**config.mk**
```make
export PLATFORM = ihp-sg13g2
export DESIGN_NAME = alu_seq_flat
export DESIGN_NICKNAME = d
export VERILOG_FILES = /design/src/rtl/alu_pkg.sv /design/src/rtl/alu_seq_if.sv /design/src/rtl/alu_mul_seq.sv /design/src/rtl/alu_seq.sv /design/src/flat_wrapper.sv
export SDC_FILE = /design/constraint.sdc
export NUM_CORES = 1
export LEC_CHECK = 0
export BUFFER_PORTS_ARGS = -buffer_cell sg13g2_buf_2
export CORE_MARGIN = 30
export CORE_UTILIZATION = 30
export CTS_CLUSTER_DIAMETER = 40
export DETAILED_ROUTE_END_ITERATION = 7
export PLACE_DENSITY = 0.53
export SYNTH_ARGS = -nofsm -noshare
export SYNTH_HDL_FRONTEND = slang
export SYNTH_SLANG_ARGS = --single-unit
```
**constraint.sdc**
```tcl
create_clock -name clk -period 4.2 [get_ports clk]
set_clock_uncertainty 0.2 [all_clocks]
set_input_delay 0.63 -clock clk [delete_from_list [all_inputs] [get_ports clk]]
set_output_delay 0.63 -clock clk [all_outputs]
set_load 0.01 [all_outputs]
```
**src/rtl/alu_pkg.sv**
```systemverilog
// alu_pkg: shared types for the handshaked sequential ALU.
//   alu_op_e    - 4-bit opcode encoding
//   alu_flags_t - packed status flags {z, n, c, v}
//   alu_state_e - control FSM states (BUSY only used when ALU_MUL_EN is defined)
package alu_pkg;

  localparam int unsigned OP_W = 4;

  typedef enum logic [OP_W-1:0] {
    OP_ADD  = 4'd0,
    OP_SUB  = 4'd1,
    OP_AND  = 4'd2,
    OP_OR   = 4'd3,
    OP_XOR  = 4'd4,
    OP_SLL  = 4'd5,
    OP_SRL  = 4'd6,
    OP_SRA  = 4'd7,
    OP_SLT  = 4'd8,
    OP_SLTU = 4'd9,
    OP_MUL  = 4'd10
  } alu_op_e;

  typedef struct packed {
    logic z;
    logic n;
    logic c;
    logic v;
  } alu_flags_t;

  typedef enum logic {
    ST_IDLE = 1'b0,
    ST_BUSY = 1'b1
  } alu_state_e;

endpackage

```
**src/rtl/alu_seq_if.sv**
```systemverilog
// alu_seq_if: valid/ready operation port and result port of alu_seq.
//   master: issues operations (in_valid/in0/in1/op) and consumes results (out_ready)
//   slave : the ALU (in_ready, out_valid, out, flag_z/n/c/v)
interface alu_seq_if
  import alu_pkg::*;
#(
  parameter int unsigned N = 8
);

  logic          in_valid;
  logic          in_ready;
  logic [N-1:0]  in0;
  logic [N-1:0]  in1;
  alu_op_e       op;
  logic          out_valid;
  logic          out_ready;
  logic [N-1:0]  out;
  logic          flag_z;
  logic          flag_n;
  logic          flag_c;
  logic          flag_v;

  modport master (
    output in_valid, in0, in1, op, out_ready,
    input  in_ready, out_valid, out, flag_z, flag_n, flag_c, flag_v
  );

  modport slave (
    input  in_valid, in0, in1, op, out_ready,
    output in_ready, out_valid, out, flag_z, flag_n, flag_c, flag_v
  );

endinterface

```
**src/rtl/alu_mul_seq.sv**
```systemverilog
// alu_mul_seq: N-cycle shift-add unsigned multiplier.
//   clk, rst_n - clock, async active-low reset
//   start      - load operands a, b (performs the first add/shift step)
//   done       - one-cycle pulse when product holds the final value
//   product    - 2N-bit product, held until the next start
module alu_mul_seq
  import alu_pkg::*;
#(
  parameter int unsigned N = 8
) (
  input  logic           clk,
  input  logic           rst_n,
  input  logic           start,
  input  logic [N-1:0]   a,
  input  logic [N-1:0]   b,
  output logic           done,
  output logic [2*N-1:0] product
);

  localparam int unsigned CW = $clog2(N);
  localparam int unsigned PW = 2 * N;

  logic [PW-1:0] acc;
  logic [PW-1:0] mcand;
  logic [N-1:0]  mplier;
  logic [CW-1:0] cnt;

  // Step 1 happens on the start edge so the product is final N-1 edges later;
  // done then lets the top load the result on the N-th edge after accept.
  always_ff @(posedge clk or negedge rst_n) begin
    if (!rst_n) begin
      acc    <= '0;
      mcand  <= '0;
      mplier <= '0;
      cnt    <= '0;
      done   <= 1'b0;
    end else if (start) begin
      acc    <= b[0] ? {N'(0), a} : '0;
      mcand  <= {N'(0), a} << 1;
      mplier <= b >> 1;
      cnt    <= CW'(N - 1);
      done   <= 1'b0;
    end else if (cnt != '0) begin
      acc    <= acc + (mplier[0] ? mcand : '0);
      mcand  <= mcand << 1;
      mplier <= mplier >> 1;
      cnt    <= cnt - CW'(1);
      done   <= (cnt == CW'(1));
    end else begin
      done   <= 1'b0;
    end
  end

  assign product = acc;

endmodule

```
**src/rtl/alu_seq.sv**
```systemverilog
// alu_seq: handshaked ALU with a registered result and status flags.
//   clk, rst_n - clock, async active-low reset
//   bus        - alu_seq_if.slave: in_valid/in_ready/in0/in1/op operation port,
//                out_valid/out_ready/out/flag_z/n/c/v result port
// Build option: define ALU_MUL_EN to execute op MUL as an N-cycle shift-add
// multiply through the BUSY state; otherwise MUL behaves as an unknown opcode.
module alu_seq
  import alu_pkg::*;
#(
  parameter int unsigned N = 8
) (
  input  logic      clk,
  input  logic      rst_n,
  alu_seq_if.slave  bus
);

  localparam int unsigned SW = $clog2(N);

  logic [N-1:0]  a;
  logic [N-1:0]  b;
  logic [SW-1:0] sh;
  logic [N:0]    sum;
  logic [N:0]    diff;
  logic [N-1:0]  res_c;
  alu_flags_t    flg_c;

  logic [N-1:0]  out_q, out_n;
  alu_flags_t    flags_q, flags_n;
  logic          valid_q, valid_n;
  logic          in_ready;
  logic          fire_in;

  assign a  = bus.in0;
  assign b  = bus.in1;
  assign sh = b[SW-1:0];

  // Single-cycle datapath: result and flags for the offered operation.
  always_comb begin
    sum   = {1'b0, a} + {1'b0, b};
    diff  = {1'b0, a} - {1'b0, b};
    res_c = a;
    flg_c = '0;
    case (bus.op)
      OP_ADD: begin
        res_c   = sum[N-1:0];
        flg_c.c = sum[N];
        flg_c.v = (a[N-1] == b[N-1]) && (sum[N-1] != a[N-1]);
      end
      OP_SUB: begin
        res_c   = diff[N-1:0];
        flg_c.c = diff[N];
        flg_c.v = (a[N-1] != b[N-1]) && (diff[N-1] != a[N-1]);
      end
      OP_AND:  res_c = a & b;
      OP_OR:   res_c = a | b;
      OP_XOR:  res_c = a ^ b;
      OP_SLL:  res_c = a << sh;
      OP_SRL:  res_c = a >> sh;
      OP_SRA:  res_c = N'($signed(a) >>> sh);
      OP_SLT:  res_c = N'($signed(a) < $signed(b));
      OP_SLTU: res_c = N'(a < b);
      default: res_c = a;
    endcase
    flg_c.z = (res_c == '0);
    flg_c.n = res_c[N-1];
  end

`ifdef ALU_MUL_EN
  alu_state_e     state_q, state_n;
  logic           mul_start;
  logic           mul_done;
  logic [2*N-1:0] product;

  assign in_ready = (state_q == ST_IDLE) && (!valid_q || bus.out_ready);

  alu_mul_seq #(.N(N)) u_mul (
    .clk     (clk),
    .rst_n   (rst_n),
    .start   (mul_start),
    .a       (a),
    .b       (b),
    .done    (mul_done),
    .product (product)
  );
`else
  assign in_ready = !valid_q || bus.out_ready;
`endif

  assign fire_in = bus.in_valid && in_ready;

  // Next-state: drain clears valid; an accept (or multiply completion) reloads it.
  always_comb begin
    out_n   = out_q;
    flags_n = flags_q;
    valid_n = valid_q && !bus.out_ready;
`ifdef ALU_MUL_EN
    state_n   = state_q;
    mul_start = 1'b0;
    if (state_q == ST_IDLE) begin
      if (fire_in) begin
        if (bus.op == OP_MUL) begin
          state_n   = ST_BUSY;
          mul_start = 1'b1;
        end else begin
          out_n   = res_c;
          flags_n = flg_c;
          valid_n = 1'b1;
        end
      end
    end else if (mul_done) begin
      state_n   = ST_IDLE;
      out_n     = product[N-1:0];
      flags_n.z = (product[N-1:0] == '0);
      flags_n.n = product[N-1];
      flags_n.c = |product[2*N-1:N];
      flags_n.v = 1'b0;
      valid_n   = 1'b1;
    end
`else
    if (fire_in) begin
      out_n   = res_c;
      flags_n = flg_c;
      valid_n = 1'b1;
    end
`endif
  end

  // State and output registers.
  always_ff @(posedge clk or negedge rst_n) begin
    if (!rst_n) begin
      out_q   <= '0;
      flags_q <= '0;
      valid_q <= 1'b0;
`ifdef ALU_MUL_EN
      state_q <= ST_IDLE;
`endif
    end else begin
      out_q   <= out_n;
      flags_q <= flags_n;
      valid_q <= valid_n;
`ifdef ALU_MUL_EN
      state_q <= state_n;
`endif
    end
  end

  assign bus.in_ready  = in_ready;
  assign bus.out_valid = valid_q;
  assign bus.out       = out_q;
  assign bus.flag_z    = flags_q.z;
  assign bus.flag_n    = flags_q.n;
  assign bus.flag_c    = flags_q.c;
  assign bus.flag_v    = flags_q.v;

endmodule
```
**src/flat_wrapper.sv**
```systemverilog
// flat-port wrapper written by rule: the top's interface ports become plain ports
module alu_seq_flat import alu_pkg::*;
#(
  parameter int unsigned N = 8
)
  (clk, rst_n, bus_in_valid, bus_in0, bus_in1, bus_op, bus_out_ready, bus_in_ready, bus_out_valid, bus_out, bus_flag_z, bus_flag_n, bus_flag_c, bus_flag_v);
  alu_seq_if #(.N(N)) bus_i ();
  input  logic clk;
  input  logic rst_n;
  input wire logic [$bits(bus_i.in_valid)-1:0] bus_in_valid;
  input wire logic [$bits(bus_i.in0)-1:0] bus_in0;
  input wire logic [$bits(bus_i.in1)-1:0] bus_in1;
  input wire logic [$bits(bus_i.op)-1:0] bus_op;
  input wire logic [$bits(bus_i.out_ready)-1:0] bus_out_ready;
  output wire logic [$bits(bus_i.in_ready)-1:0] bus_in_ready;
  output wire logic [$bits(bus_i.out_valid)-1:0] bus_out_valid;
  output wire logic [$bits(bus_i.out)-1:0] bus_out;
  output wire logic [$bits(bus_i.flag_z)-1:0] bus_flag_z;
  output wire logic [$bits(bus_i.flag_n)-1:0] bus_flag_n;
  output wire logic [$bits(bus_i.flag_c)-1:0] bus_flag_c;
  output wire logic [$bits(bus_i.flag_v)-1:0] bus_flag_v;
  assign bus_i.in_valid = bus_in_valid;
  assign bus_i.in0 = bus_in0;
  assign bus_i.in1 = bus_in1;
  assign bus_i.op = bus_op;
  assign bus_i.out_ready = bus_out_ready;
  assign bus_in_ready = bus_i.in_ready;
  assign bus_out_valid = bus_i.out_valid;
  assign bus_out = bus_i.out;
  assign bus_flag_z = bus_i.flag_z;
  assign bus_flag_n = bus_i.flag_n;
  assign bus_flag_c = bus_i.flag_c;
  assign bus_flag_v = bus_i.flag_v;
  alu_seq #(.N(N)) u_core (.clk(clk), .rst_n(rst_n), .bus(bus_i));
endmodule
```
### Yosys cells after proc, flatten, opt, wreduce, memory -nomap -nowiden

Index checks and enable logic that the tools add are counted.

| operators by class | value |
|---|---|
| add/subtract/negate cells | 2 |
| eq/ne operators | 13 |
| bitwise logic cells | 3 |
| shift operators | 3 |
| order comparisons | 2 |
| reductions and logical operators | 9 |
| multiplexer cells | 3 |

Operator list:

| operator | count |
|---|---|
| $pmux 8 s10 | 1 |
| $eq 4x3->1 const B | 4 |
| $lt 8x8->1 | 2 |
| $add 8x8->9 | 1 |
| $sub 8x8->9 | 1 |
| $and 8x8->8 | 1 |
| $eq 4x2->1 const B | 2 |
| $eq 4x4->1 const B | 2 |
| $logic_not 8->1 | 1 |
| $or 8x8->8 | 1 |
| $shl 8x3->8 | 1 |
| $shr 8x3->8 | 1 |
| $sshr 8x3->8 | 1 |
| $xor 8x8->8 | 1 |
| $eq 4x1->1 const B | 1 |
| $logic_and 1x1->1 | 4 |
| $logic_not 4->1 | 1 |
| $pmux 2 s2 | 1 |
| $ne 1x1->1 | 3 |
| $logic_not 1->1 | 2 |
| $eq 1x1->1 | 1 |
| $logic_or 1x1->1 | 1 |
| $mux 1 | 1 |

| word-level totals | value |
|---|---|
| register bits | 13 |
| input bits | 24 |
| logic and storage cells | 41 |

### Logic depth before layout (Yosys ltp)

Gate-level depths: netlist of the first run.

| depth | value |
|---|---|
| word-level depth | 4 |
| gate-level depth with buffers | 11 |
| depth with buffers taken out | 8 |

### Worst setup path before layout of the first run

OpenSTA, ideal clock, no wires.

| path | value |
|---|---|
| path kind | input to register |
| start point | input bus_op[0] |
| end point | register u_core.flags_q, in the netlist u_core.bus.flag_z |
| stages | 11 |
| arrival | 1.864 ns |
| library setup time | 0.129 ns |
| required time | 3.871 ns |
| path slack | 2.007 ns |
| cells stage by stage | buf_1 nor2b_1 buf_1 and2_1 buf_1 a221oi_1 and4_1 a22oi_1 nor4_1 nand4_1 o21ai_1 |

| between the ends | value |
|---|---|
| word-level cells in the longest chain between the ends | 3 |

RTL lines:

| what | line | source |
|---|---|---|
| start, declared | flat_wrapper.sv:13 | `input wire logic [$bits(bus_i.op)-1:0] bus_op;` |
| $eq 4x4->1 (tied with other cells) | alu_seq.sv:43 | `case (bus.op)` |
| $pmux 8 s10 * | alu_seq.sv:43 |  |
| $logic_not 8->1 * | alu_seq.sv:64 | `flg_c.z = (res_c == '0);` |
| end signal, assigned | alu_seq.sv:139 | `flags_q <= flags_n;` |
| end, declared | alu_seq.sv:28 | `alu_flags_t flags_q, flags_n;` |

Every way passes the cells marked *; elsewhere a longest branch is shown, timed or not.
A chain may end at the register's enable or synchronous reset.

### Final worst setup path of the first run

| path | value |
|---|---|
| start point | input bus_in1[0] |
| end point | register u_core.flags_q, in the netlist u_core.bus.flag_z |

| between the ends | value |
|---|---|
| word-level cells in the longest chain between the ends | 3 |

RTL lines:

| what | line | source |
|---|---|---|
| start, declared | flat_wrapper.sv:12 | `input wire logic [$bits(bus_i.in1)-1:0] bus_in1;` |
| $sub 8x8->9 (tied with other cells) | alu_seq.sv:40 | `diff = {1'b0, a} - {1'b0, b};` |
| $pmux 8 s10 * | alu_seq.sv:43 |  |
| $logic_not 8->1 * | alu_seq.sv:64 |  |

Marks and branches as above.

==> flow_summary_export.csv, run 1 <==
group,metric,value,unit
synthesis,yosysWarnings,1,
floorplan,row_count,32,
clocking,cts_setup_buffers,0,
sta,min_period_over_period,61.3,%
synthesis,synth_seq_cells,12,
sta,finalCriticalPeriod,2.58,ns
clocking,clock_latency,0.17,ns
final_layout,final_common_cell,"o21ai_1",
pwr,power_density,86.1,nW/um2
route,drt_pre_antenna_iters,4,
pwr,p_sw_share,32.3,%
synthesis,synth.largest_area_cell,"dfrbpq_1",
pwr,p_int,0.000275,W
floorplan,ios,38,
sta,rsz0062_at_grt,"no",
clocking,cts_buffers,3,
final_layout,diodes,0,
floorplan,fp.dieArea,33100,um2
synthesis,synth_comb_area_leader,"simple AND/OR/NAND/NOR gates",
floorplan,start_util,30.4,%
sta,worstMarginPinSlew,0.516,ns
global_routing,grt_util_metal2,10.7,%
setup_path,r2r_setup_slack,2.57,ns
route,drc,0,
synthesis,synthCells,394,
final_layout,multi_input_area,3430,um2
synthesis,syn_area_per_cell,11.3,um2
clocking,ctsHoldBuffers,0,
clocking,cts-root-buf,"buf_4",
sta,drv_fanout,0,
global_routing,grt.total_usage,4.63,%
final_layout,stdcell_count,428,
setup_path,end_kind,"flop",
synthesis,syn_area,4460,um2
placed_design,gp_congestion,0.528,
setup_path,cp_max_fo,8,
route,post_drt_via_cell_ratio,6.86,
synthesis,ys_types,30,
clocking,clk_path_buf_depth,2,
setup_path,critical_path.startpoint_type,"input port",
setup_path,crit_type,"input port to flop",
min_path,hold_class,"flop to flop",
floorplan,n_tap_cell,0,
sta,setup_tns,0,ns
synthesis,seq_area_frac_synth,13.2,%
sta,relSlewSlack,79.4,%
final_layout,fillers,1043,
synthesis,synth_compound_area_share,27.5,%
final_layout,final_core_util,32.2,%
pwr,ir_drop,1.72,mV
clocking,cts_resized,0,
floorplan,chipHeight,182,um
flow_run,maxCapViolations,0,
route,route.detailed.wl_per_inst,27.7,um
synthesis,synthMuxAreaShare,11.1,%
global_routing,grt_pass1_vias,2941,
placed_design,dp_cells,425,
sta,setup_viol,0,
pwr,power_frac_seq,43.6,%
sta,hold_violations,0,
global_routing,grt_util_metal4,0,%
final_layout,final_cell_mix,"o21ai_1, buf_2, buf_1, nand2_1, a21oi_1",
synthesis,synth-xor-area-share,3.25,%
pwr,pwr-share-comb,44.2,%
global_routing,grt_overflow,0,
synthesis,ys_top_cells_by_area,"dfrbpq_1, o21ai_1, mux2_1, a21oi_1, nand2_1",
pwr,power_leakage,632,nW
setup_path,arrival,2.42,ns
global_routing,antenna_found_initial,0,
placed_design,dp.final_hpwl,9960,um
global_routing,metal3_usage,8.07,%
placed_design,port-buffer-count,37,
clocking,cts_num_sinks,12,
sta,slew_viol_final,0,
synthesis,synth_simple_gate_area_share,34.9,%
route,routed_wl,11900,um
route,ant_nets,0,
floorplan,die_w,182,um
pwr,switching_power,0.000132,W
final_layout,num-nets-final,454,
synthesis,synth_top_area_share,13.2,%
pwr,p_clk_share,12.3,%
pwr,p_total,0.000408,W
status,status,"finished clean",
floorplan,fp.coreArea,14700,um2
final_layout,register_area,588,um2
final_layout,area_delta_synth_final,6.14,%
route,vias,2936,
synthesis,syn-num-nets,418,
sta,max_freq,388,MHz
route,drt-initial-drc-count,264,
clocking,clk_pin_slew,0.04,ns
final_layout,drive_above_1_share,9.81,%
global_routing,grt_max_degree,9,
global_routing,grt_pass1_wl,18600,um
clocking,cts_tree,"done",
global_routing,top_usage_layer,"Metal2",
setup_path,crit_required,4.05,ns
clocking,cts.htree.levels,1,
-- cell usage after synthesis --
cell and instances:
dfrbpq_1 12, nand3_1 16, nor2b_2 1, nand2b_1 14
inv_1 15, buf_1 28, buf_2 13, or3_1 4
nor2_1 28, mux4_1 3, nand2_1 34, or2_1 6
nand3b_1 5, nor3_1 8, mux2_1 21, buf_16 1
a21oi_1 33, nor4_1 4, nand4_1 6, a21o_1 14
o21ai_1 50, and2_1 15, xnor2_1 6, a221oi_1 16
and4_1 5, nor2b_1 21, xor2_1 4, and3_1 4
a22oi_1 6, nor4_2 1
-- flip-flops by register name, indices dropped and copies added, names as in the netlist --
signal,flops
u_core.bus.out,7
u_core.bus.flag_c,1
u_core.bus.flag_n,1
u_core.bus.flag_v,1
u_core.bus.flag_z,1
u_core.bus.out_valid,1
-- path summary, 6_finish.rpt --
check | from | to | depth (start not counted)
min reg2reg | u_core.bus.out[0] | u_core.bus.out[0] | 2
max reg2reg | u_core.bus.out_valid | u_core.bus.flag_z | 7
max | bus_in1[0] | u_core.bus.flag_z | 11
min in group asynchronous | rst_n | u_core.bus.out[5] | 1
min | u_core.bus.out[0] | u_core.bus.out[0] | 2
max in group asynchronous | rst_n | u_core.bus.out[2] | 2
-- per-layer routing --
metal | routed length, um | up-vias
Metal4 | 604 | 0
Metal1 | - | 1475
Metal5 | 0 | -
Metal2 | 5420 | 1367
Metal3 | 5840 | 94
-- area by class of cell --
type,instances,area share [%]
inverters,15,1.72
multi-input cells,325,72.3
clock buffers,3,0.920
repair buffers,73,12.6
flip-flops and latches,12,12.4
-- cells by family after synthesis --
logic type	count (synthesis)
flip-flops	12
AND/OR/NAND/NOR	172
multiplexers	24
buffers and inverters	57
XOR/XNOR	10
AO/OA/AOI/OAI	119
-- per-stage QoR --
| step | area, um2 | worst slack (ns) | hold slack [ns] |
|---|---|---|---|
| 4_1_cts | 4740 | 1.57 | 0.0901 |
| 5_1_grt | 4740 | 1.40 | 0.108 |
| 6_report | 4740 | 1.62 | 0.0849 |
| 3_5_place_dp | 4690 | 1.39 | 0.0774 |
| 3_3_place_gp | 4690 | 1.42 | 0.0727 |
| 2_1_floorplan | 4460 | 2.01 | 0.0873 |
-- critical path, cell delays in order --
cell and delay, ns:
buf_2 0.09, buf_1 0.19, buf_1 0.24, mux2_1 0.25, and4_1 0.12, o21ai_1 0.09
and4_1 0.17, a22oi_1 0.11, nor4_1 0.24, nand4_1 0.17, o21ai_1 0.11
-- power groups by stage --
stage	Sequential (W)	Combinational, W	Clock (W)
after floorplan	0.000182	0.000124	0
after global placement	0.000179	0.000179	0
after detailed placement	0.000180	0.000180	0
after CTS	0.000178	0.000180	0.0000505
after global routing	0.000179	0.000199	0.0000545
final	0.000178	0.000180	0.0000500
Power figures use the tool's default switching activity.
==> inputs of run 2 (changes only) <==
==> constraint.sdc (replaced) <==
create_clock -name clk -period 2.5 [get_ports clk]
set_clock_uncertainty 0.2 [all_clocks]
set_input_delay 0.375 -clock clk [delete_from_list [all_inputs] [get_ports clk]]
set_output_delay 0.375 -clock clk [all_outputs]
set_load 0.01 [all_outputs]
==> run 2 against run 1 <==
  * Highest routed layer is now Metal5
  * Core utilization rose by 0.40 points
  * Combinational power increased by 72%
  * Design area up 1.2%
  * Largest cell class unchanged
==> flow_summary_export.csv, run 2 (synthesis gave the netlist of run 1 again) <==
group,metric,value,unit
clocking,cts_tree,"done",
sta,relSlewSlack,84.8,%
pwr,p_int,0.000465,W
placed_design,port-buffer-count,37,
sta,rsz0062_at_grt,"no",
pwr,power_density,143,nW/um2
final_layout,register_area,588,um2
clocking,cts-root-buf,"buf_4",
route,route.detailed.wl_per_inst,28.2,um
final_layout,finalInstanceArea,4790,um2
route,drc,0,
sta,setup_viol,0,
route,routed_wl,12300,um
sta,timing.final.ws_setup,0.381,ns
status,status,"finished clean",
clocking,cts_setup_buffers,0,
floorplan,ios,38,
floorplan,start_util,30.4,%
pwr,p_total,0.000686,W
final_layout,largest_reg_flops,7,
pwr,switching_power,0.000221,W
floorplan,die_w,182,um
sta,drv_fanout,0,
floorplan,fp.coreArea,14700,um2
sta,min_period_over_period,84.8,%
final_layout,multi_input_area,3430,um2
clocking,cts_resized,0,
placed_design,dp_slack,0.208,ns
placed_design,dp.final_hpwl,10400,um
clocking,ctsHoldBuffers,0,
final_layout,area_delta_synth_final,7.44,%
global_routing,grt_max_degree,9,
final_layout,num-nets-final,462,
route,vias,2903,
pwr,p_clk_share,11.6,%
sta,max_freq,472,MHz
pwr,p_sw_share,32.2,%
route,drt-initial-drc-count,153,
global_routing,grt_util_metal2,11.0,%
clocking,cts_buffers,3,
placed_design,placed_cell_area,4750,um2
global_routing,grt_util_metal4,0.0797,%
setup_path,cp_max_fo,8,
flow_run,maxCapViolations,0,
setup_path,arrival,1.96,ns
route,post_drt_via_cell_ratio,6.66,
pwr,power_frac_seq,43.4,%
final_layout,diodes,0,
floorplan,fp.dieArea,33100,um2
min_path,hold_class,"flop to flop",
final_layout,final_core_util,32.6,%
final_layout,final_common_cell,"o21ai_1",
global_routing,grt.total_usage,4.81,%
floorplan,chipHeight,182,um
global_routing,antenna_found_initial,0,
setup_path,critical_path.startpoint_type,"input port",
floorplan,n_tap_cell,0,
sta,worstMarginPinSlew,0.381,ns
global_routing,grt_pass1_vias,2987,
final_layout,drive_above_1_share,9.63,%
clocking,clk_pin_slew,0.04,ns
pwr,ir_drop,2.02,mV
final_layout,final_cell_mix,"o21ai_1, buf_1, buf_2, nand2_1, a21oi_1",
floorplan,row_count,32,
final_layout,fillers,1067,
clocking,clock_latency,0.17,ns
clocking,cts.htree.levels,1,
sta,setup_tns,0,ns
placed_design,gp_congestion,0.526,
setup_path,end_kind,"flop",
route,ant_nets,0,
setup_path,crit_type,"input port to flop",
global_routing,top_usage_layer,"Metal2",
sta,hold_violations,0,
pwr,pwr-share-comb,45.0,%
clocking,clk_path_buf_depth,2,
pwr,power_leakage,621,nW
global_routing,grt_pass1_wl,19200,um
global_routing,metal3_usage,8.41,%
global_routing,grt_overflow,0,
clocking,cts_num_sinks,12,
setup_path,crit_required,2.34,ns
route,drt_pre_antenna_iters,4,
sta,finalCriticalPeriod,2.12,ns
sta,slew_viol_final,0,
-- run 2: cell count changes in the layout (fill, tap and decap cells not counted) --
cell,previous run,this run
buf_1,36,44
-- run 2: power groups by stage --
stage               logic [W]  clock network (W)  registers (W)
floorplan            0.000208                  0       0.000306
global placement     0.000308                  0       0.000301
detailed placement   0.000309                  0       0.000301
CTS                  0.000310          0.0000815       0.000299
global route         0.000341          0.0000879       0.000301
finish               0.000309          0.0000796       0.000298
-- run 2: through the flow --
step,instances,hold slack [ns]
floorplan,394,0.0873
finish,436,0.0878
global placement,433,0.0862
detailed placement,433,0.0825
global route,436,0.121
CTS,436,0.0942
-- run 2: critical path: stages --
cell and delay [ns]:
buf_2 0.10, buf_1 0.19, buf_1 0.19, mux2_1 0.20
mux2_1 0.12, a221oi_1 0.13, a21o_1 0.10, nand3_1 0.07
a221oi_1 0.17, nand4_1 0.18, o21ai_1 0.12
-- run 2: area by class of cell --
class | count | share of cell area [%]
inverter | 15 | 1.70
clock buffer | 3 | 0.908
multi-input combinational | 325 | 71.5
sequential | 12 | 12.3
timing repair buffer | 81 | 13.7
-- run 2: path summary, 6_finish.rpt --
kind,from,endpoint,slack (ns),cells after the start
max,bus_in1[0],u_core.bus.flag_z,0.38,11
min,u_core.bus.out[0],u_core.bus.out[0],0.09,2
max reg2reg,u_core.bus.out_valid,u_core.bus.flag_z,0.82,7
min reg2reg,u_core.bus.out[0],u_core.bus.out[0],0.09,2
max in group asynchronous,rst_n,u_core.bus.out[0],1.62,2
min in group asynchronous,rst_n,u_core.bus.flag_n,0.22,1
-- run 2: per-layer routing --
metal	vias to the layer above	part of all wire, %	routed length, um
Metal3	66	48	5950
Metal4	2	4.1	504
Metal1	1488	-	-
Metal5	-	0.049	6
Metal2	1347	48	5850
